The PDK used here is IHP SG13G2 with a modified .lib file: the timing, capacitance and power values were changed, while the .lef, .gds and wire RC files are unchanged. All results below are for the modified .lib, and differ from what the original PDK gives.

### config.mk
export PLATFORM = ihp-sg13g2
export DESIGN_NAME = parity_serial_tx
export DESIGN_NICKNAME = d
export VERILOG_FILES = /design/src/rtl/parity_pkg.sv /design/src/rtl/parity_baud_cnt.sv /design/src/rtl/parity_serial_tx.sv
export SDC_FILE = /design/constraint.sdc
export NUM_CORES = 1
export LEC_CHECK = 0
export BUFFER_PORTS_ARGS = -buffer_cell sg13g2_buf_2
export CORE_UTILIZATION = 32
export DETAILED_ROUTE_END_ITERATION = 7
export GPL_TIMING_DRIVEN = 0
export LIB_FILES = /design/modified/sg13g2_stdcell_typ_1p20V_25C.lib
export PLACE_DENSITY_LB_ADDON = 0.05
export SLEW_MARGIN = 20
export SYNTH_ARGS = -nofsm -noshare
export SYNTH_HDL_FRONTEND = slang
export SYNTH_SLANG_ARGS = --single-unit
### constraint.sdc
create_clock -name clk -period 1.3 [get_ports clk]
set_input_delay 0.26 -clock clk [delete_from_list [all_inputs] [get_ports clk]]
set_output_delay 0.26 -clock clk [all_outputs]
set_load 0.03 [all_outputs]
### src/rtl/parity_pkg.sv
// parity_pkg: frame FSM states and parity helpers shared by the parity transmitter.
package parity_pkg;

  typedef enum logic [2:0] {
    IDLE,
    START,
    DATA,
    PARITY,
    STOP
  } state_t;

  // Widest word even_par accepts; narrower words are zero-extended by the caller.
  localparam int PAR_MAX_W = 64;

  function automatic logic even_par(input logic [PAR_MAX_W-1:0] bits);
    return ^bits;
  endfunction

  function automatic int frame_bits(input int data_w);
    return data_w + 3;
  endfunction

endpackage

### src/rtl/parity_baud_cnt.sv
// parity_baud_cnt: bit-period down-counter; tick is high while the count is zero.
module parity_baud_cnt #(
  parameter int BAUD_DIV = 4
) (
  input  logic clk,
  input  logic rst,
  input  logic load,
  output logic tick
);

  localparam int CW = (BAUD_DIV > 1) ? $clog2(BAUD_DIV) : 1;
  localparam logic [CW-1:0] RELOAD = CW'(BAUD_DIV - 1);

  logic [CW-1:0] count;

  always_ff @(posedge clk or posedge rst) begin
    if (rst) begin
      count <= '0;
    end else if (load) begin
      count <= RELOAD;
    end else if (count != '0) begin
      count <= count - CW'(1);
    end
  end

  assign tick = (count == '0);

endmodule

### src/rtl/parity_serial_tx.sv
// parity_serial_tx: start / LSB-first data / even parity / stop frame transmitter.
// Define PARITY_TX_ERRINJ_EN to add the par_err_i parity error inject input.
module parity_serial_tx
  import parity_pkg::*;
#(
  parameter int DATA_W   = 8,
  parameter int BAUD_DIV = 4
) (
  input  logic              clk,
  input  logic              rst,
  input  logic [DATA_W-1:0] in_data,
  input  logic              in_valid,
  output logic              in_ready,
`ifdef PARITY_TX_ERRINJ_EN
  input  logic              par_err_i,
`endif
  output logic              tx_line,
  output logic              busy,
  output logic              done
);

  localparam int IW = (DATA_W > 1) ? $clog2(DATA_W) : 1;
  localparam logic [IW-1:0] LAST_IDX = IW'(DATA_W - 1);

  state_t            state;
  state_t            state_nxt;
  logic [DATA_W-1:0] shift;
  logic [DATA_W-1:0] shift_nxt;
  logic [IW-1:0]     bit_idx;
  logic              par;
  logic              par_in;
  logic              tick;
  logic              cnt_load;
  logic              accept;
  logic              last_bit;

  parity_baud_cnt #(.BAUD_DIV(BAUD_DIV)) u_baud (
    .clk (clk),
    .rst (rst),
    .load(cnt_load),
    .tick(tick)
  );

`ifdef PARITY_TX_ERRINJ_EN
  assign par_in = even_par(PAR_MAX_W'(in_data)) ^ par_err_i;
`else
  assign par_in = even_par(PAR_MAX_W'(in_data));
`endif

  assign shift_nxt = shift >> 1;
  assign last_bit  = (bit_idx == LAST_IDX);
  assign in_ready  = (state == IDLE);
  assign busy      = (state != IDLE);

  always_ff @(posedge clk or posedge rst) begin
    if (rst) state <= IDLE;
    else     state <= state_nxt;
  end

  always_comb begin
    state_nxt = state;
    cnt_load  = 1'b0;
    accept    = 1'b0;
    case (state)
      IDLE: begin
        if (in_valid) begin
          accept    = 1'b1;
          cnt_load  = 1'b1;
          state_nxt = START;
        end
      end
      START: begin
        if (tick) begin
          cnt_load  = 1'b1;
          state_nxt = DATA;
        end
      end
      DATA: begin
        if (tick) begin
          cnt_load = 1'b1;
          if (last_bit) state_nxt = PARITY;
        end
      end
      PARITY: begin
        if (tick) begin
          cnt_load  = 1'b1;
          state_nxt = STOP;
        end
      end
      STOP: begin
        if (tick) state_nxt = IDLE;
      end
      default: state_nxt = IDLE;
    endcase
  end

  // tx_line carries the level of the state being entered, so it moves with the state register.
  always_ff @(posedge clk or posedge rst) begin
    if (rst) begin
      shift   <= '0;
      bit_idx <= '0;
      par     <= 1'b0;
      tx_line <= 1'b1;
      done    <= 1'b0;
    end else begin
      done <= (state == STOP) && tick;
      case (state)
        IDLE: begin
          if (accept) begin
            shift   <= in_data;
            par     <= par_in;
            bit_idx <= '0;
            tx_line <= 1'b0;
          end
        end
        START: begin
          if (tick) tx_line <= shift[0];
        end
        DATA: begin
          if (tick) begin
            if (last_bit) begin
              tx_line <= par;
            end else begin
              shift   <= shift_nxt;
              bit_idx <= bit_idx + IW'(1);
              tx_line <= shift_nxt[0];
            end
          end
        end
        PARITY: begin
          if (tick) tx_line <= 1'b1;
        end
        default: ;
      endcase
    end
  end

endmodule

### ihp-sg13g2_excerpts/config.mk
# Excerpt of ihp-sg13g2/config.mk
# The design's config.mk overrides what is set with ?=.
export DONT_USE_CELLS += \
sg13g2_lgcp_1 \
sg13g2_sighold \
sg13g2_slgcp_1 \
sg13g2_dfrbp_2
export CORE_MARGIN ?= 17.5
export PLACE_DENSITY ?= 0.65
export MIN_ROUTING_LAYER    ?= Metal2
export MAX_ROUTING_LAYER    ?= Metal5
### ihp-sg13g2_excerpts/tech.lef
# Excerpt of ihp-sg13g2/lef/sg13g2_tech.lef
LAYER Metal2
  TYPE ROUTING ;
  DIRECTION VERTICAL ;
  PITCH 0.48 ;
  WIDTH 0.20 ;
END Metal2
LAYER Metal3
  TYPE ROUTING ;
  DIRECTION HORIZONTAL ;
  PITCH 0.42 ;
  WIDTH 0.20 ;
END Metal3
LAYER Metal4
  TYPE ROUTING ;
  DIRECTION VERTICAL ;
  PITCH 0.48 ;
  WIDTH 0.20 ;
END Metal4
LAYER Metal5
  TYPE ROUTING ;
  DIRECTION HORIZONTAL ;
  PITCH 0.42 ;
  WIDTH 0.20 ;
END Metal5
# Excerpt of ihp-sg13g2/lef/sg13g2_stdcell.lef
SITE CoreSite
  CLASS CORE ;
  SIZE 0.48 BY 3.78 ;
END CoreSite
### ihp-sg13g2_excerpts/setRC.tcl
# Excerpt of ihp-sg13g2/setRC.tcl
# Resistance in kohm and capacitance in pF, per um of wire. Final timing uses extracted values instead.
set_layer_rc -layer Metal2 -resistance 2.53519E-03 -capacitance 1.69121E-04
set_layer_rc -layer Metal3 -resistance 1.54329E-03 -capacitance 1.82832E-04
set_layer_rc -layer Metal4 -resistance 6.31424E-04 -capacitance 1.66454E-04
set_layer_rc -layer Metal5 -resistance 6.84051E-04 -capacitance 8.57431E-05
set_wire_rc -signal -resistance 2.07259E-03 -capacitance 1.73072E-04
set_wire_rc -clock -resistance 2.48603E-03 -capacitance 1.44812E-04
### ihp-sg13g2_excerpts/modified/cells.lib
/* modified .lib: these are not the original PDK's values */
/* An excerpt, not the whole library; the values are the modified ones that the flow read. Cells:
   for some kinds of gate, the type with the most instances after synthesis of run 1. Some cells of
   the worst setup path after layout of run 1 are included. Some of that path's arcs have their
   delay table, with only the index points near the path's slews and loads. Further tables are
   examples, with their first few index points only. Other cells, attributes and tables are omitted.
   */
/* /design/modified/sg13g2_stdcell_typ_1p20V_25C.lib (modified) */
library (sg13g2_stdcell_typ_1p20V_25C) {
  delay_model : table_lookup;
  capacitive_load_unit (1,pf);
  leakage_power_unit : "1pW";
  time_unit : "1ns";
  voltage_unit : "1V";
  nom_voltage : 1.2;
  power_lut_template (POWER_7x7ds1) {
    variable_1 : input_transition_time;
    variable_2 : total_output_net_capacitance;
  }
  lu_table_template (TIMING_DELAY_7x7ds1) {
    variable_1 : input_net_transition;
    variable_2 : total_output_net_capacitance;
  }
  power_lut_template (passive_POWER_7x1ds1) {
    variable_1 : input_transition_time;
  }
  cell (sg13g2_a21oi_1) {
    area : 9.072;
    cell_leakage_power : 167.136;
    pin (Y) {
      direction : "output";
      function : "!((A1*A2)+B1)";
      timing () {
        related_pin : "A1";
        timing_sense : negative_unate;
        timing_type : combinational;
        cell_rise (TIMING_DELAY_7x7ds1) {
          index_1 ("0.0186, 0.0966");
          index_2 ("0.001, 0.0234");
          values ( \
            "0.0436265, 0.166194", \
            "0.0675625, 0.196381" \
          );
        }
      }
    }
    pin (A1) {
      direction : "input";
      capacitance : 0.00283308;
      rise_capacitance : 0.00280676;
      fall_capacitance : 0.0028594;
    }
    pin (A2) {
      direction : "input";
      capacitance : 0.00286652;
      rise_capacitance : 0.00291007;
      fall_capacitance : 0.00282297;
    }
    pin (B1) {
      direction : "input";
      capacitance : 0.00270559;
      rise_capacitance : 0.00277187;
      fall_capacitance : 0.00263932;
    }
  }
  cell (sg13g2_and3_1) {
    area : 12.7008;
    cell_leakage_power : 190.661;
    pin (X) {
      direction : "output";
      function : "(A*B*C)";
      timing () {
        related_pin : "A";
        timing_sense : positive_unate;
        timing_type : combinational;
        cell_rise (TIMING_DELAY_7x7ds1) {
          index_1 ("0.0186, 0.0966, 0.174");
          index_2 ("0.001, 0.0234");
          values ( \
            "0.0791124, 0.145647", \
            "0.107096, 0.17408", \
            "0.127467, 0.195802" \
          );
        }
      }
    }
    pin (A) {
      direction : "input";
      capacitance : 0.00213;
      rise_capacitance : 0.00212402;
      fall_capacitance : 0.00213598;
    }
    pin (B) {
      direction : "input";
      capacitance : 0.0021121;
      rise_capacitance : 0.00214749;
      fall_capacitance : 0.00207672;
    }
    pin (C) {
      direction : "input";
      capacitance : 0.00211888;
      rise_capacitance : 0.00216435;
      fall_capacitance : 0.00207341;
    }
  }
  cell (sg13g2_buf_2) {
    area : 9.072;
    pin (X) {
      direction : "output";
      function : "A";
      timing () {
        related_pin : "A";
        timing_sense : positive_unate;
        timing_type : combinational;
        cell_fall (TIMING_DELAY_7x7ds1) {
          index_1 ("0.0186, 0.0966");
          index_2 ("0.001, 0.0468, 0.078");
          values ( \
            "0.0677629, 0.13605, 0.175054", \
            "0.108035, 0.177765, 0.216863" \
          );
        }
      }
    }
    pin (A) {
      direction : "input";
      capacitance : 0.00220018;
      rise_capacitance : 0.00223692;
      fall_capacitance : 0.00216344;
    }
  }
  cell (sg13g2_buf_4) {
    area : 14.5152;
    cell_leakage_power : 782.661;
    pin (X) {
      direction : "output";
      function : "A";
      timing () {
        related_pin : "A";
        timing_sense : positive_unate;
        timing_type : combinational;
        cell_fall (TIMING_DELAY_7x7ds1) {
          index_1 ("0.0186, 0.0966");
          index_2 ("0.001, 0.0936");
          values ( \
            "0.0693135, 0.140577", \
            "0.110828, 0.183211" \
          );
        }
      }
    }
    pin (A) {
      direction : "input";
      capacitance : 0.00310981;
      rise_capacitance : 0.00324173;
      fall_capacitance : 0.00297789;
    }
  }
  cell (sg13g2_dfrbpq_1) {
    area : 48.9888;
    cell_leakage_power : 1072.08;
    pin (Q) {
      direction : "output";
      function : "IQ";
      timing () {
        related_pin : "CLK";
        timing_sense : non_unate;
        timing_type : rising_edge;
        cell_fall (TIMING_DELAY_7x7ds1) {
          index_1 ("0.0186, 0.0966, 0.174");
          index_2 ("0.001, 0.0234");
          values ( \
            "0.149656, 0.202844", \
            "0.186137, 0.239447", \
            "0.210662, 0.263944" \
          );
        }
      }
    }
    pin (CLK) {
      direction : "input";
      capacitance : 0.00301895;
      rise_capacitance : 0.00323659;
      fall_capacitance : 0.00276504;
      internal_power () {
        rise_power (passive_POWER_7x1ds1) {
          index_1 ("0.0186, 0.0966");
          values ( \
            "0.00961072, 0.00927463" \
          );
        }
      }
    }
    pin (D) {
      direction : "input";
      capacitance : 0.00154739;
      rise_capacitance : 0.00153639;
      fall_capacitance : 0.00155839;
    }
    pin (RESET_B) {
      direction : "input";
      capacitance : 0.00554446;
      rise_capacitance : 0.00555528;
      fall_capacitance : 0.00553543;
    }
    ff (IQ,IQN) {
      clear : "RESET_B'";
      clocked_on : "CLK";
      next_state : "D";
    }
  }
  cell (sg13g2_inv_1) {
    area : 5.4432;
    cell_leakage_power : 81.9042;
    pin (Y) {
      direction : "output";
      function : "!(A)";
      timing () {
        related_pin : "A";
        timing_sense : negative_unate;
        timing_type : combinational;
        cell_fall (TIMING_DELAY_7x7ds1) {
          index_1 ("0.0186, 0.0966, 0.174");
          index_2 ("0.001, 0.0234");
          values ( \
            "0.0222699, 0.080806", \
            "0.0444463, 0.131992", \
            "0.0564556, 0.170122" \
          );
        }
      }
    }
    pin (A) {
      direction : "input";
      capacitance : 0.00358431;
      rise_capacitance : 0.003649;
      fall_capacitance : 0.00351964;
    }
  }
  cell (sg13g2_mux2_1) {
    area : 18.144;
    cell_leakage_power : 477.898;
    pin (X) {
      direction : "output";
      function : "(!S*A0)+(S*A1)";
      timing () {
        related_pin : "A0";
        timing_sense : positive_unate;
        timing_type : combinational;
        cell_rise (TIMING_DELAY_7x7ds1) {
          index_1 ("0.0186, 0.0966");
          index_2 ("0.001, 0.0234, 0.039");
          values ( \
            "0.0692086, 0.131073, 0.169959", \
            "0.100319, 0.162475, 0.201445" \
          );
        }
      }
      internal_power () {
        related_pin : "S";
        rise_power (POWER_7x7ds1) {
          index_1 ("0.0186, 0.0966");
          index_2 ("0.001, 0.0234");
          values ( \
            "0.00735218, 0.00766047", \
            "0.0072782, 0.00757085" \
          );
        }
      }
    }
    pin (A0) {
      direction : "input";
      capacitance : 0.00316983;
      rise_capacitance : 0.00321823;
      fall_capacitance : 0.00312141;
    }
    pin (A1) {
      direction : "input";
      capacitance : 0.00328846;
      rise_capacitance : 0.00333667;
      fall_capacitance : 0.00324024;
    }
    pin (S) {
      direction : "input";
      capacitance : 0.00575735;
      rise_capacitance : 0.00581011;
      fall_capacitance : 0.00570459;
    }
  }
  cell (sg13g2_nand3_1) {
    area : 9.072;
    cell_leakage_power : 179.601;
    pin (Y) {
      direction : "output";
      function : "!(A*B*C)";
      timing () {
        related_pin : "A";
        timing_sense : negative_unate;
        timing_type : combinational;
        cell_rise (TIMING_DELAY_7x7ds1) {
          index_1 ("0.0186, 0.0966, 0.174");
          index_2 ("0.001, 0.0234");
          values ( \
            "0.0345851, 0.120673", \
            "0.0665472, 0.178697", \
            "0.0824074, 0.224806" \
          );
        }
      }
    }
    pin (A) {
      direction : "input";
      capacitance : 0.00239021;
      rise_capacitance : 0.00242006;
      fall_capacitance : 0.00236035;
    }
    pin (B) {
      direction : "input";
      capacitance : 0.00249788;
      rise_capacitance : 0.00258538;
      fall_capacitance : 0.00241038;
    }
    pin (C) {
      direction : "input";
      capacitance : 0.00247271;
      rise_capacitance : 0.00257321;
      fall_capacitance : 0.00237221;
    }
  }
  cell (sg13g2_nor2_1) {
    area : 7.2576;
    cell_leakage_power : 225.552;
    pin (Y) {
      direction : "output";
      function : "!(A+B)";
    }
    pin (A) {
      direction : "input";
      capacitance : 0.00370963;
      rise_capacitance : 0.00367486;
      fall_capacitance : 0.0037444;
    }
    pin (B) {
      direction : "input";
      capacitance : 0.00356125;
      rise_capacitance : 0.00365118;
      fall_capacitance : 0.00347131;
    }
  }
  cell (sg13g2_nor3_2) {
    area : 16.3296;
    pin (Y) {
      direction : "output";
      function : "!(A+B+C)";
      timing () {
        related_pin : "B";
        timing_sense : negative_unate;
        timing_type : combinational;
        cell_rise (TIMING_DELAY_7x7ds1) {
          index_1 ("0.0186, 0.0966, 0.174");
          index_2 ("0.001, 0.0468");
          values ( \
            "0.0646975, 0.269395", \
            "0.0892436, 0.298488", \
            "0.103805, 0.324675" \
          );
        }
      }
    }
    pin (A) {
      direction : "input";
      capacitance : 0.00702682;
      rise_capacitance : 0.00694657;
      fall_capacitance : 0.00710707;
    }
    pin (B) {
      direction : "input";
      capacitance : 0.0070172;
      rise_capacitance : 0.00701518;
      fall_capacitance : 0.0070192;
    }
    pin (C) {
      direction : "input";
      capacitance : 0.00679766;
      rise_capacitance : 0.00700664;
      fall_capacitance : 0.00658866;
    }
  }
  cell (sg13g2_o21ai_1) {
    area : 9.072;
    cell_leakage_power : 291.272;
    pin (Y) {
      direction : "output";
      function : "!((A1+A2)*B1)";
      timing () {
        related_pin : "A1";
        timing_sense : negative_unate;
        timing_type : combinational;
        cell_rise (TIMING_DELAY_7x7ds1) {
          index_1 ("0.0186, 0.0966, 0.174");
          index_2 ("0.001, 0.0234");
          values ( \
            "0.0929097, 0.310842", \
            "0.132534, 0.355884", \
            "0.158299, 0.394433" \
          );
        }
      }
    }
    pin (A1) {
      direction : "input";
      capacitance : 0.003911;
      rise_capacitance : 0.00401845;
      fall_capacitance : 0.00380355;
    }
    pin (A2) {
      direction : "input";
      capacitance : 0.0038751;
      rise_capacitance : 0.00409195;
      fall_capacitance : 0.00365825;
    }
    pin (B1) {
      direction : "input";
      capacitance : 0.00372317;
      rise_capacitance : 0.00382756;
      fall_capacitance : 0.00361878;
    }
  }
  cell (sg13g2_xnor2_1) {
    area : 14.5152;
    cell_leakage_power : 444.069;
    pin (Y) {
      direction : "output";
      function : "!(A^B)";
      timing () {
        related_pin : "A";
        timing_sense : non_unate;
        timing_type : combinational;
        cell_rise (TIMING_DELAY_7x7ds1) {
          index_1 ("0.0186, 0.0966, 0.174");
          index_2 ("0.001, 0.0234");
          values ( \
            "0.0598357, 0.205057", \
            "0.0901316, 0.240441", \
            "0.108952, 0.271004" \
          );
        }
      }
      internal_power () {
        related_pin : "B";
        rise_power (POWER_7x7ds1) {
          index_1 ("0.0186, 0.0966");
          index_2 ("0.001, 0.0234, 0.039");
          values ( \
            "0.0046137, 0.00459453, 0.00448986", \
            "0.00441813, 0.00450957, 0.00448735" \
          );
        }
      }
    }
    pin (A) {
      direction : "input";
      capacitance : 0.00477852;
      rise_capacitance : 0.00480673;
      fall_capacitance : 0.00475031;
    }
    pin (B) {
      direction : "input";
      capacitance : 0.00432506;
      rise_capacitance : 0.00434317;
      fall_capacitance : 0.00430696;
    }
  }
}
# results with the modified .lib
The excerpt's cells in the synthesized netlist of run 1
{ "synth_cell_usage": {"columns": ["cell_type", "n", "area_um2"], "rows": [
  ["dfrbpq_1", 19, 930.8],
  ["mux2_1", 12, 217.7],
  ["o21ai_1", 9, 81.6],
  ["xnor2_1", 8, 116.1],
  ["inv_1", 8, 43.5],
  ["nand3_1", 7, 63.5],
  ["nor2_1", 6, 43.5],
  ["buf_4", 4, 58.1],
  ["a21oi_1", 4, 36.3],
  ["nor3_2", 1, 16.3],
  ["and3_1", 1, 12.7],
  ["other types (14)", 26, 292.0],
  ["all cells", 105, 1912.3]
]} }

Slew, load and delay along the final worst setup path of run 1
With extracted wires. A load is pins plus wire; the timer also models wire resistance, so a delay can differ from the table's value at that load.
{ "layout_launch": {"kind": "register -> output", "launch_clk_at_ns": 0.2059} }
{ "layout_arcs": {"columns": ["cell_type", "pins", "edge_in_out", "wire_delay_in_ns", "in_slew_ns", "output_load_pF", "cell_delay_ns", "out_arrival_ns"], "rows": [
  ["dfrbpq_1", "CLK to Q", "rise to fall", 0.0000, 0.0429, 0.0044, 0.1692, 0.3751],
  ["buf_4", "A to X", "fall to fall", 0.0000, 0.0229, 0.0059, 0.0754, 0.4505],
  ["buf_2", "A to X", "fall to fall", 0.0000, 0.0222, 0.0447, 0.1340, 0.5846],
  ["nor3_2", "B to Y", "fall to rise", 0.0011, 0.0896, 0.0186, 0.1673, 0.7530],
  ["inv_1", "A to Y", "rise to fall", 0.0003, 0.1499, 0.0027, 0.0606, 0.8139],
  ["buf_2", "A to X", "fall to fall", 0.0000, 0.0417, 0.0319, 0.1258, 0.9397]
]} }
{ "layout_path_end": {"arrival_ns": 0.9401, "required_ns": 1.0400, "slack_ns": 0.0999} }

# results with the modified .lib
==> results of run 1 <==
-- metrics by stage --
stage	hold slack, ns	std cells	total power [mW]	setup WS, ns
2_1_floorplan	0.2663	105	1.720	0.2349
3_3_place_gp	0.2802	119	1.905	0.1868
3_5_place_dp	0.2869	125	1.933	-0.2192
4_1_cts	0.2674	131	2.195	0.009649
5_1_grt	0.2836	135	2.359	-0.003154
6_report	0.2682	135	2.200	0.09993
-- Yosys cell counts --
cell type	number	area (um^2)
dfrbpq_1	19	930.8
mux2_1	12	217.7
o21ai_1	9	81.65
inv_1	8	43.55
xnor2_1	8	116.1
nand2_1	7	50.80
nand3_1	7	63.50
nor2_1	6	43.55
a21oi_1	4	36.29
buf_4	4	58.06
nand4_1	3	32.66
a21oi_2	2	29.03
a22oi_1	2	21.70
nand2b_1	2	18.14
nor2_2	2	21.77
a21o_1	1	12.70
a221oi_1	1	14.52
and3_1	1	12.70
and3_2	1	12.70
buf_8	1	23.59
inv_4	1	10.89
nand3b_1	1	12.70
nor3_1	1	9.072
nor3_2	1	16.33
nor4_2	1	21.77
-- cell type report --
type,instances,area share [%]
plain buffers,5,3.682
clock buffers,6,3.928
inverters,9,2.455
multi-input cells,72,38.13
flip-flops and latches,19,42.06
repair buffers,24,9.738
-- sequential cells by signal (all words and copies together), names as in the netlist --
name	flops
bit_idx	3
done	1
par	1
shift	8
state	3
tx_line	1
u_baud.count	2
-- placed cells by master (no fill, tap or decap), types with 2 or more instances in the layout --
master	netlist	layout
buf_2	0	15
o21ai_1	9	9
dfrbpq_1	19	18
nor2_2	2	2
a21oi_2	2	2
mux2_1	12	12
buf_4	4	12
nand4_1	3	3
nand2b_1	2	2
a21oi_1	4	4
inv_1	8	8
buf_1	0	7
nand2_1	7	7
xnor2_1	8	8
nand3_1	7	7
a22oi_1	2	2
nor2_1	6	6
-- final timing paths --
path / slack [ns] / to / startpoint
min reg2reg: 0.30 / bit_idx[2] / bit_idx[2]
max in group asynchronous: 0.52 / done / rst
max: 0.1 / busy / state[2]
min: 0.27 / bit_idx[2] / in_valid
min in group asynchronous: 0.43 / u_baud.count[0] / rst
max reg2reg: 0.12 / bit_idx[2] / state[1]
-- kinds of logic (layout without fill, tap and decap cells) --
family	Yosys count	in the layout	synth area share [%]
xor+xnor	8	8	6.072
compound gates	19	19	10.24
simple gates	33	33	16.51
mux	12	12	11.39
buf+inv	14	44	7.116
flops	19	19	48.67
-- report_power, final --
group | total, mW | internal [mW] | switching (mW)
registers | 1.15 | 1.02 | 0.126
logic | 0.803 | 0.324 | 0.479
clock network | 0.247 | 0.108 | 0.139
total | 2.20 | 1.46 | 0.743
-- critical path: cells and delay by family, from the launching register on --
| family | cells | cell delay [ns] |
|---|---|---|
| buf+inv | 4 | 0.40 |
| flops | 1 | 0.17 |
| simple gates | 1 | 0.17 |
-- what timing repair did --
action / CTS / global route
setup endpoints to repair: 9 / 6
setup buffers: 0 / 4
gates resized for setup: 4 / 2
pin swaps: 1 / 5
-- layer usage --
layer / share of wire (%) / wire length [um] / track usage (%)
Metal5: 0 / 0 / 0
Metal4: 1.5 / 49 / 0
Metal3: 45 / 1523 / 6.761
Metal2: 53 / 1805 / 9.981
==> summary.md, run 1 <==
| Metric | Value |
|---|---|
| Reg area | `approximately 930 um^2` |
| Critical path peak fanout | `8` |
| Yosys warning total | `1` |
| Synth unique cells | `25` |
| Max-fanout violation count | `0` |
| Final setup viols | `0` |
| GRT Total Usage | `4.089%` |
| Largest net degree at the start of global routing | `9` |
| Hold path cells | `2` |
| Critical path required time | `1.04 ns` |
| First-pass GRT wire length | `5371 um` |
| CTS Sinks | `19` |
| Type of the most critical hold path | `input pin to register` |
| Final core occ | `38.19%` |
| CP peak stage delay | `around 0.17 ns` |
| Mean routed wirelength per cell | `25.02 um` |
| Port Buffers | `14` |
| Setup crit start kind | `register` |
| Top-level port count | `15` |
| Drt drc | `0` |
| Vias in the first global route | `858` |
| Sequential area share after synthesis | `48.67%` |
| Max-Cap Viols | `0` |
| Slew Limit Fails | `0` |
| Clock-pin slew on the worst setup and hold paths | `0.05 ns` |
| Die ar. | `12610 um^2` |
| TAP cells | `0` |
| Syn Nets | `116` |
| Multi-input gate area | `~850 um^2` |
| Maximum clock path buffer count | `2` |
| Post-Syn Area | `approximately 1900 um^2` |
| Fmax | `833.3 MHz` |
| Slew @ Worst Pin | `about 0.29 ns` |
| DR vias | `between 800 and 900` |
| TNS Setup | `0 ns` |
| Kind of critical path | `register to primary output` |
| Final Net Count | `~150` |
| Crit path arrival time | `0.94 ns` |
| Initial DRC Count | `64` |
| Cts hold-fix bufs | `0` |
| GPL Wtd Cong | `0.4750` |
| Detailed placer's ending HPWL | `2577 um` |
| Slew Limit Headroom | `88.46%` |
| Critical path cell sequence | `buf_4 -> buf_2 -> nor3_2 -> inv_1 -> buf_2` |
| Synthesis-stage register bit count | `19` |
| Final count of hold timing violations | `0` |
| Syn-to-layout area delta | `15.94%` |
| DIE HEIGHT | `between 100 and 150 um` |
| Total gr overflow | `0` |
| Placeable Area | `5806 um^2` |
| Routed vias/inst | `about 6.1` |
| VDD IR max | `6.832 mV` |
| Design Area, Final | `roughly 2200 um^2` |
| CTS Buf Count | `5` |
| Placed Area | `between 2000 and 2500 um^2` |
| Worst Skew | `roughly 0.0063 ns` |
| Final min period | `1.200 ns` |
| Starting density of the core | `32.94%` |
| Detail Route Antenna Nets | `0` |
| Fin crit share | `between 90% and 100%` |
| Leak Pwr | `329.7 nW` |
| Status | `complete, no violations` |
| Layout cell share with drive strength beyond 1 | `27.41%` |
| CP most frequent cell | `buf_2` |
| Avg Inst Size Synth | `between 15 and 20 um^2` |
| # rows | `20` |
| Die width | `about 110 um` |
| Routed WL | `3378 um` |
| Latest clock arrival within the worst-skew pair | `0.21 ns` |
| Reg2Reg Depth | `8` |
| Initial antenna violation count | `0` |
| TritonRoute pass-1 iters | `3` |
| Ant. Diodes | `0` |
| Fillers | `between 300 and 400` |
| CP max stage cell | `dfrbpq_1` |
| Power Density | `992.1 nW/um^2` |
| CTS tree | `done` |
| Worst setup EP type | `primary output` |
| H-tree levels | `2` |
| Root Driver | `buf_4` |
| Synthesized instance count | `105` |
Note: power is estimated with default switching activity, not from simulation.
==> run 2: changes to the inputs <==
--- a/config.mk
+++ b/config.mk
@@ -5,9 +5,9 @@
 export SDC_FILE = /design/constraint.sdc
 export NUM_CORES = 1
 export LEC_CHECK = 0
-export BUFFER_PORTS_ARGS = -buffer_cell sg13g2_buf_2
 export CORE_UTILIZATION = 32
 export DETAILED_ROUTE_END_ITERATION = 7
+export DONT_BUFFER_PORTS = 1
 export GPL_TIMING_DRIVEN = 0
 export LIB_FILES = /design/modified/sg13g2_stdcell_typ_1p20V_25C.lib
 export PLACE_DENSITY_LB_ADDON = 0.05
# results with the modified .lib
==> run 2 against run 1 <==
  * Wire length up 0.21%
  * Power up 0.38%
  * Sequential share of layout area up 1.9 points
  * Count of clock-buffer cells in the layout unchanged
==> summary.md, run 2 (synthesized netlist as in run 1, its figures left out) <==
| Metric | Value |
|---|---|
| TNS Setup | `0 ns (unchanged)` |
| Clock-pin slew on the worst setup and hold paths | `0.05 ns (about the same)` |
| Port Buffers | `0 (-14)` |
| Setup crit start kind | `register` |
| Maximum clock path buffer count | `2 (unchanged)` |
| Largest register FFs | `8 (unchanged)` |
| Routed WL | `3385 um (+0.21%)` |
| Reg with most FFs | `shift` |
| Layout cell share with drive strength beyond 1 | `20.00% (-7.4 points)` |
| Final min period | `1.240 ns (+0.04042 ns)` |
| Placeable Area | `5806 um^2 (unchanged)` |
| Power Density | `1037 nW/um^2 (+4.6%)` |
| CTS Sinks | `19 (unchanged)` |
| Total power | `2.208 mW (+0.38%)` |
| Vias in the first global route | `827 (-3.6%)` |
| Mean routed wirelength per cell | `28.21 um (+13%)` |
| Ant. Diodes | `0 (unchanged)` |
| Fillers | `379 (-3.8%)` |
| TritonRoute pass-1 iters | `4 (+1)` |
| # rows | `20 (unchanged)` |
| VDD IR max | `4.616 mV (-32%)` |
| Starting density of the core | `32.94% (unchanged)` |
| Slew Limit Headroom | `85.61% (-2.9 points)` |
| Switching share of power | `33.61% (-0.17 points)` |
| TAP cells | `0 (unchanged)` |
| Initial DRC Count | `33 (-48%)` |
| Root Driver | `buf_4` |
| CTS Buf Count | `5 (unchanged)` |
| Most frequent cells in the layout | `16 x dfrbpq_1, 12 x mux2_1, 9 x o21ai_1` |
| Placed Area | `1956 um^2 (-6.1%)` |
| Max-fanout violation count | `0 (unchanged)` |
| Kind of critical path | `register to primary output` |
| Status | `complete, no violations` |
| CTS tree | `done` |
| Multi-input gate area | `845.5 um^2 (unchanged)` |
| Drt drc | `0 (unchanged)` |
| Detail Route Antenna Nets | `0 (unchanged)` |
| Final setup viols | `0 (unchanged)` |
| Unrepaired setup endpoints after global routing | `yes` |
| DR vias | `795 (-3.5%)` |
| P_sw | `742.1 uW (-0.12%)` |
| Fmax | `806.1 MHz (-3.3%)` |
| Slew Limit Fails | `0 (unchanged)` |
| Critical path required time | `1.04 ns (about the same)` |
| Critical path peak fanout | `5 (-3)` |
| Routed length on Metal4 | `39 um (-20%)` |
| Initial antenna violation count | `0 (unchanged)` |
| GRT Total Usage | `4.180% (+0.091 points)` |
| Latest clock arrival within the worst-skew pair | `0.21 ns (about the same)` |
| CP max stage cell | `nor3_2` |
| Commonest non-fill, non-tap cell in the layout | `dfrbpq_1` |
| Metal2 WL | `1814 um (+0.50%)` |
| Sequential Power Share | `52.6% (+0.3 points)` |
| GPL Wtd Cong | `0.4758 (+0.17%)` |
| Worst setup EP type | `primary output` |
| Top-level port count | `15 (unchanged)` |
| Design Area, Final | `2128 um^2 (-4.0%)` |
| First-pass GRT wire length | `5464 um (+1.7%)` |
| Die width | `112.3 um (unchanged)` |
| Final count of hold timing violations | `0 (unchanged)` |
| Metal3 WL post-DR | `1532 um (+0.59%)` |
| Clock power frac | `11.2% (about the same)` |
| Logic pwr share | `36.2% (-0.3 points)` |
| Largest net degree at the start of global routing | `9 (unchanged)` |
| Routed vias/inst | `6.625 (+8.5%)` |
| Slew @ Worst Pin | `0.3608 ns (+0.07152 ns)` |
| Leak Pwr | `339.9 nW (+3.1%)` |
| Hold Slack | `0.1335 ns (-0.1346 ns)` |
| Worst Skew | `0.005413 ns (-0.0008610 ns)` |
| Reg area | `936.2 um^2 (+0.39%)` |
| Largest registers | `shift x8, bit_idx x3, state x3` |
| Crit path arrival time | `0.98 ns (+0.04 ns)` |
| Syn-to-layout area delta | `11.29%` |
| Type of the most critical hold path | `input pin to register` |
| H-tree levels | `2 (unchanged)` |
| Total gr overflow | `0 (unchanged)` |
| Cell internal pwr | `1.466 mW (+0.63%)` |
| Fin crit share | `95.42% (+3.1 points)` |
| Final Net Count | `132 (-10%)` |
| Max-Cap Viols | `0 (unchanged)` |
| Die ar. | `12610 um^2 (unchanged)` |
| CP peak stage delay | `0.31 ns (+0.14 ns)` |
| Critical path cell sequence | `buf_8 -> nor3_2 -> inv_2` |
| DIE HEIGHT | `112.3 um (unchanged)` |
| Detailed placer's ending HPWL | `2537 um (-1.5%)` |
## run 2: cell types whose count changed in the layout (fill, tap and decap cells not counted)
cell	delta
buf_4	-4
buf_1	+1
buf_16	+1
dfrbpq_1	-2
buf_2	-15
inv_1	-1
inv_2	+1
dfrbpq_2	+2
buf_8	+2
## run 2: per-layer routing
layer   vias to the layer above  share of wire (%)  GRT usage, %
Metal1                      415                  -             -
Metal2                      369                 54         10.33
Metal3                       11                 45         6.819
Metal4                        0                1.2             0
Metal5                        -                  0             0
## run 2: power by group through the flow
stage	Combinational, mW	Clock [mW]	Sequential, mW
finish	0.799	0.247	1.16
CTS	0.783	0.258	1.16
global placement	0.718	0	1.16
floorplan	0.597	0	1.12
global route	0.897	0.283	1.19
detailed placement	0.737	0	1.16
## run 2: metrics by stage
step                      setup WS [ns]  instances  utilization (%)
after floorplan                  0.2349        105                -
after global placement          0.04991        105            32.94
after detailed placement        -0.2283        111            33.69
after CTS                       0.01844        118            36.09
after global routing           -0.03053        120            36.66
final                           0.05950        120            36.66
## run 2: repair_timing
item | CTS | global route
setup endpoints to repair | 11 | 3
setup buffers | 3 | 2
hold buffers | 0 | 0
gates resized for setup | 10 | 4
pin swaps | 1 | 2
## run 2: path summary, 6_finish.rpt
check / end / from / slack (ns) / depth (start not counted)
max: busy / state[1] / 0.06 / 3
max in group asynchronous: shift[7] / rst / 0.56 / 3
min reg2reg: bit_idx[2] / bit_idx[2] / 0.30 / 2
max reg2reg: bit_idx[1] / state[1] / 0.12 / 6
min: bit_idx[2] / in_valid / 0.13 / 1
min in group asynchronous: state[1] / rst / 0.37 / 2
## run 2: critical path, delay by kind of cell (launching register included)
kind	cells	cell delay [ns]
buffers and inverters	2	0.27
flip-flops	1	0.20
AND/OR/NAND/NOR	1	0.31
## run 2: final cells by class
class                      count  share of cell area (%)
sequential                    19                   43.99
multi-input combinational     72                   39.73
timing repair buffer          11                   6.650
clock buffer                   6                   4.092
buffer                         3                   2.899
inverter                       9                   2.643
==> run 3: changes to the inputs <==
--- a/config.mk
+++ b/config.mk
@@ -5,10 +5,10 @@
 export SDC_FILE = /design/constraint.sdc
 export NUM_CORES = 1
 export LEC_CHECK = 0
+export ABC_AREA = 1
 export CORE_UTILIZATION = 32
 export DETAILED_ROUTE_END_ITERATION = 7
 export DONT_BUFFER_PORTS = 1
-export GPL_TIMING_DRIVEN = 0
 export LIB_FILES = /design/modified/sg13g2_stdcell_typ_1p20V_25C.lib
 export PLACE_DENSITY_LB_ADDON = 0.05
 export SLEW_MARGIN = 20
# results with the modified .lib
==> run 3 against run 2 <==
  * Worst setup slack better by 0.089 ns
  * Sequential power about the same
  * Count of clock-buffer cells in the layout is the same
  * Critical endpoint unchanged
  * First-iteration DRC count rose by 18%
  * Worst hold slack gained 0.052 ns
  * Maximum frequency increased by 7.7%
  * Wire length is 6.4% higher
  * Via count is 12% higher
  * Combinational power up 4.8%
  * Final cell count grew 31%
  * Register-to-register slack gained 0.06 ns
  * Synthesized cell count grew 38%
==> summary.md, run 3 <==
| Metric | Value |
|---|---|
| DR vias | `892 (+12%)` |
| Critical path peak fanout | `7 (+2)` |
| Placed cells | `151 (+36%)` |
| # rows | `21 (+5.0%)` |
| Largest net degree at the start of global routing | `9 (unchanged)` |
| Hold Slack | `0.1855 ns (+0.05199 ns)` |
| Final core occ | `34.16% (-2.5 points)` |
| Maximum clock path buffer count | `2 (unchanged)` |
| Type of the most critical hold path | `input pin to register` |
| Total power | `2.238 mW (+1.4%)` |
| Ant. Diodes | `0 (unchanged)` |
| CTS Buf Count | `5 (unchanged)` |
| Synth area leader | `dfrbpq_1` |
| Largest register FFs | `8 (unchanged)` |
| VDD IR max | `4.645 mV (+0.63%)` |
| Synth top area cells | `dfrbpq_1 44%, a21oi_1 16%, inv_1 5.9%` |
| Mean routed wirelength per cell | `22.95 um (-19%)` |
| Placed Area | `2096 um^2 (+7.1%)` |
| Fillers | `452 (+19%)` |
| Sequential area share after synthesis | `43.96% (-4.7 points)` |
| Synth cell count leaders | `37 x a21oi_1, 23 x inv_1, 19 x dfrbpq_1` |
| Root Driver | `buf_4` |
| Top-level port count | `15 (unchanged)` |
| Sequential Power Share | `51.2% (-1.4 points)` |
| Cell internal pwr | `1.373 mW (-6.3%)` |
| Post-Syn Area | `2117 um^2 (+11%)` |
| CTS tree | `done` |
| Final setup viols | `0 (unchanged)` |
| CP bufs+invs | `1 (-1)` |
| TAP cells | `0 (unchanged)` |
| Slew Limit Fails | `0 (unchanged)` |
| Clock-pin slew on the worst setup and hold paths | `0.05 ns (about the same)` |
| Slew @ Worst Pin | `0.2434 ns (-0.1174 ns)` |
| Detail Route Antenna Nets | `0 (unchanged)` |
| Worst Skew | `0.006520 ns (+0.001107 ns)` |
| Clock power frac | `11.4% (+0.2 points)` |
| Unrepaired setup endpoints after global routing | `no` |
| Leak Pwr | `369.6 nW (+8.7%)` |
| Final worst setup slack | `0.1483 ns (+0.08879 ns)` |
| Syn Nets | `156 (+34%)` |
| Reg with most FFs | `shift` |
| Design Area, Final | `2186 um^2 (+2.7%)` |
| Routed WL | `3603 um (+6.4%)` |
| Largest registers | `shift x8, bit_idx x3, state x3` |
| TritonRoute pass-1 iters | `4 (unchanged)` |
| Final count of hold timing violations | `0 (unchanged)` |
| Initial antenna violation count | `0 (unchanged)` |
| Placeable Area | `6401 um^2 (+10%)` |
| First-pass GRT wire length | `5673 um (+3.8%)` |
| DIE HEIGHT | `116.3 um (+3.6%)` |
| Yosys top cell area share | `43.96% (-4.7 points)` |
| CP peak stage delay | `0.24 ns (-0.07 ns)` |
| Post-Layout Cell Count | `157 (+31%)` |
| Commonest non-fill, non-tap cell in the layout | `a21oi_1` |
| Synthesized instance count | `145 (+38%)` |
| Most used DFF post-synth | `dfrbpq_1` |
| Logic pwr share | `37.4% (+1.2 points)` |
| Multi-input gate area | `958.0 um^2 (+13%)` |
| GPL Wtd Cong | `0.4780 (+0.46%)` |
| Final Net Count | `169 (+28%)` |
| Worst setup EP type | `primary output` |
| GRT Total Usage | `3.893% (-0.29 points)` |
| Final min period | `1.152 ns (-0.08878 ns)` |
| Synthesis-stage register bit count | `19 (unchanged)` |
| Latest clock arrival within the worst-skew pair | `0.21 ns (about the same)` |
| TNS Setup | `0 ns (unchanged)` |
| Power Density | `1024 nW/um^2 (-1.3%)` |
| CP max stage cell | `dfrbpq_1` |
| H-tree levels | `2 (unchanged)` |
| Slew Limit Headroom | `90.29% (+4.7 points)` |
| Worst slack, placed | `0.09527 ns (+0.3236 ns)` |
| Synth unique cells | `21 (-16%)` |
| Setup crit start kind | `register` |
| Drt drc | `0 (unchanged)` |
| Switching share of power | `38.65% (+5.0 points)` |
| Status | `complete, no violations` |
| Max-fanout violation count | `0 (unchanged)` |
| Yosys warning total | `1 (unchanged)` |
| Vias in the first global route | `924 (+12%)` |
| Total gr overflow | `0 (unchanged)` |
| Most frequent cells in the layout | `37 x a21oi_1, 23 x inv_1, 18 x dfrbpq_1` |
| Initial DRC Count | `39 (+18%)` |
| Fmax | `868.3 MHz (+7.7%)` |
| Fin crit share | `88.59% (-6.8 points)` |
| Critical path cell sequence | `nor2_2 -> nand2_2 -> buf_1` |
| Die ar. | `13540 um^2 (+7.3%)` |
| Critical path required time | `1.04 ns (about the same)` |
| Crit path max-delay family | `simple AND/OR/NAND/NOR gates` |
| Layout cell share with drive strength beyond 1 | `16.56% (-3.4 points)` |
| Crit path arrival time | `0.89 ns (-0.09 ns)` |
| P_sw | `864.9 uW (+17%)` |
| Reg area | `932.6 um^2 (-0.39%)` |
| Setup bufs post-CTS | `0 (-3)` |
| Detailed placer's ending HPWL | `2787 um (+9.8%)` |
| Routed vias/inst | `5.682 (-14%)` |
| Starting density of the core | `33.08% (+0.14 points)` |
| Syn-to-layout area delta | `3.256%` |
| Avg Inst Size Synth | `14.60 um^2 (-20%)` |
| Max-Cap Viols | `0 (unchanged)` |
| Port Buffers | `0 (unchanged)` |
| Kind of critical path | `register to primary output` |
| CTS Sinks | `19 (unchanged)` |
| Most common cell in the synthesized netlist | `a21oi_1` |
| Die width | `116.3 um (+3.6%)` |
[run 3: worst register-to-register path: cells and delay by family, from the launching register on]
family | cells | stage delay [ns]
buffers and inverters | 1 | 0.21
flip-flops | 1 | 0.21
AND/OR/NAND/NOR | 2 | 0.29
AO/OA/AOI/OAI | 3 | 0.30
[run 3: logic make-up (layout without fill, tap and decap cells)]
logic type	count (synthesis)	in the layout	share of synthesized area, %
compound gates	42	42	18.76
simple gates	48	48	20.99
buf+inv	28	40	10.80
flops	19	19	43.96
xor+xnor	8	8	5.484
[run 3: path summary, 6_finish.rpt]
check / from / end / slack (ns) / cells after the start
max: state[2] / busy / 0.15 / 3
min: in_data[4] / shift[4] / 0.19 / 2
max reg2reg: bit_idx[0] / shift[5] / 0.18 / 6
min reg2reg: shift[3] / shift[3] / 0.27 / 2
max in group asynchronous: rst / shift[7] / 0.66 / 2
min in group asynchronous: rst / state[1] / 0.38 / 1
[run 3: per-layer routing]
| metal | vias to the layer above | GRT usage (%) | wire (um) |
|---|---|---|---|
| Metal1 | 502 | - | - |
| Metal2 | 388 | 9.923 | 1917 |
| Metal3 | 2 | 6.138 | 1685 |
| Metal4 | 0 | 0 | 0 |
| Metal5 | - | 0 | 0 |
[run 3: layout make-up]
type / instances / share of cell area, %
Multi-Input combinational cell: 98 / 43.82
Sequential cell: 19 / 42.66
Inverter: 23 / 5.726
Clock buffer: 6 / 3.983
Timing Repair Buffer: 11 / 3.817
[run 3: power by group through the flow]
| stage | registers [mW] | clock network, mW | logic [mW] |
|---|---|---|---|
| 6_report | 1.15 | 0.255 | 0.837 |
| 5_1_grt | 1.17 | 0.289 | 0.960 |
| 4_1_cts | 1.15 | 0.268 | 0.847 |
| 3_5_place_dp | 1.16 | 0 | 0.842 |
| 3_3_place_gp | 1.16 | 0 | 0.843 |
| 2_1_floorplan | 1.11 | 0 | 0.733 |
[run 3: timing repair]
item                       CTS  global route
setup endpoints to repair    0             9
resized for setup            0             2
hold buffers                 0             0
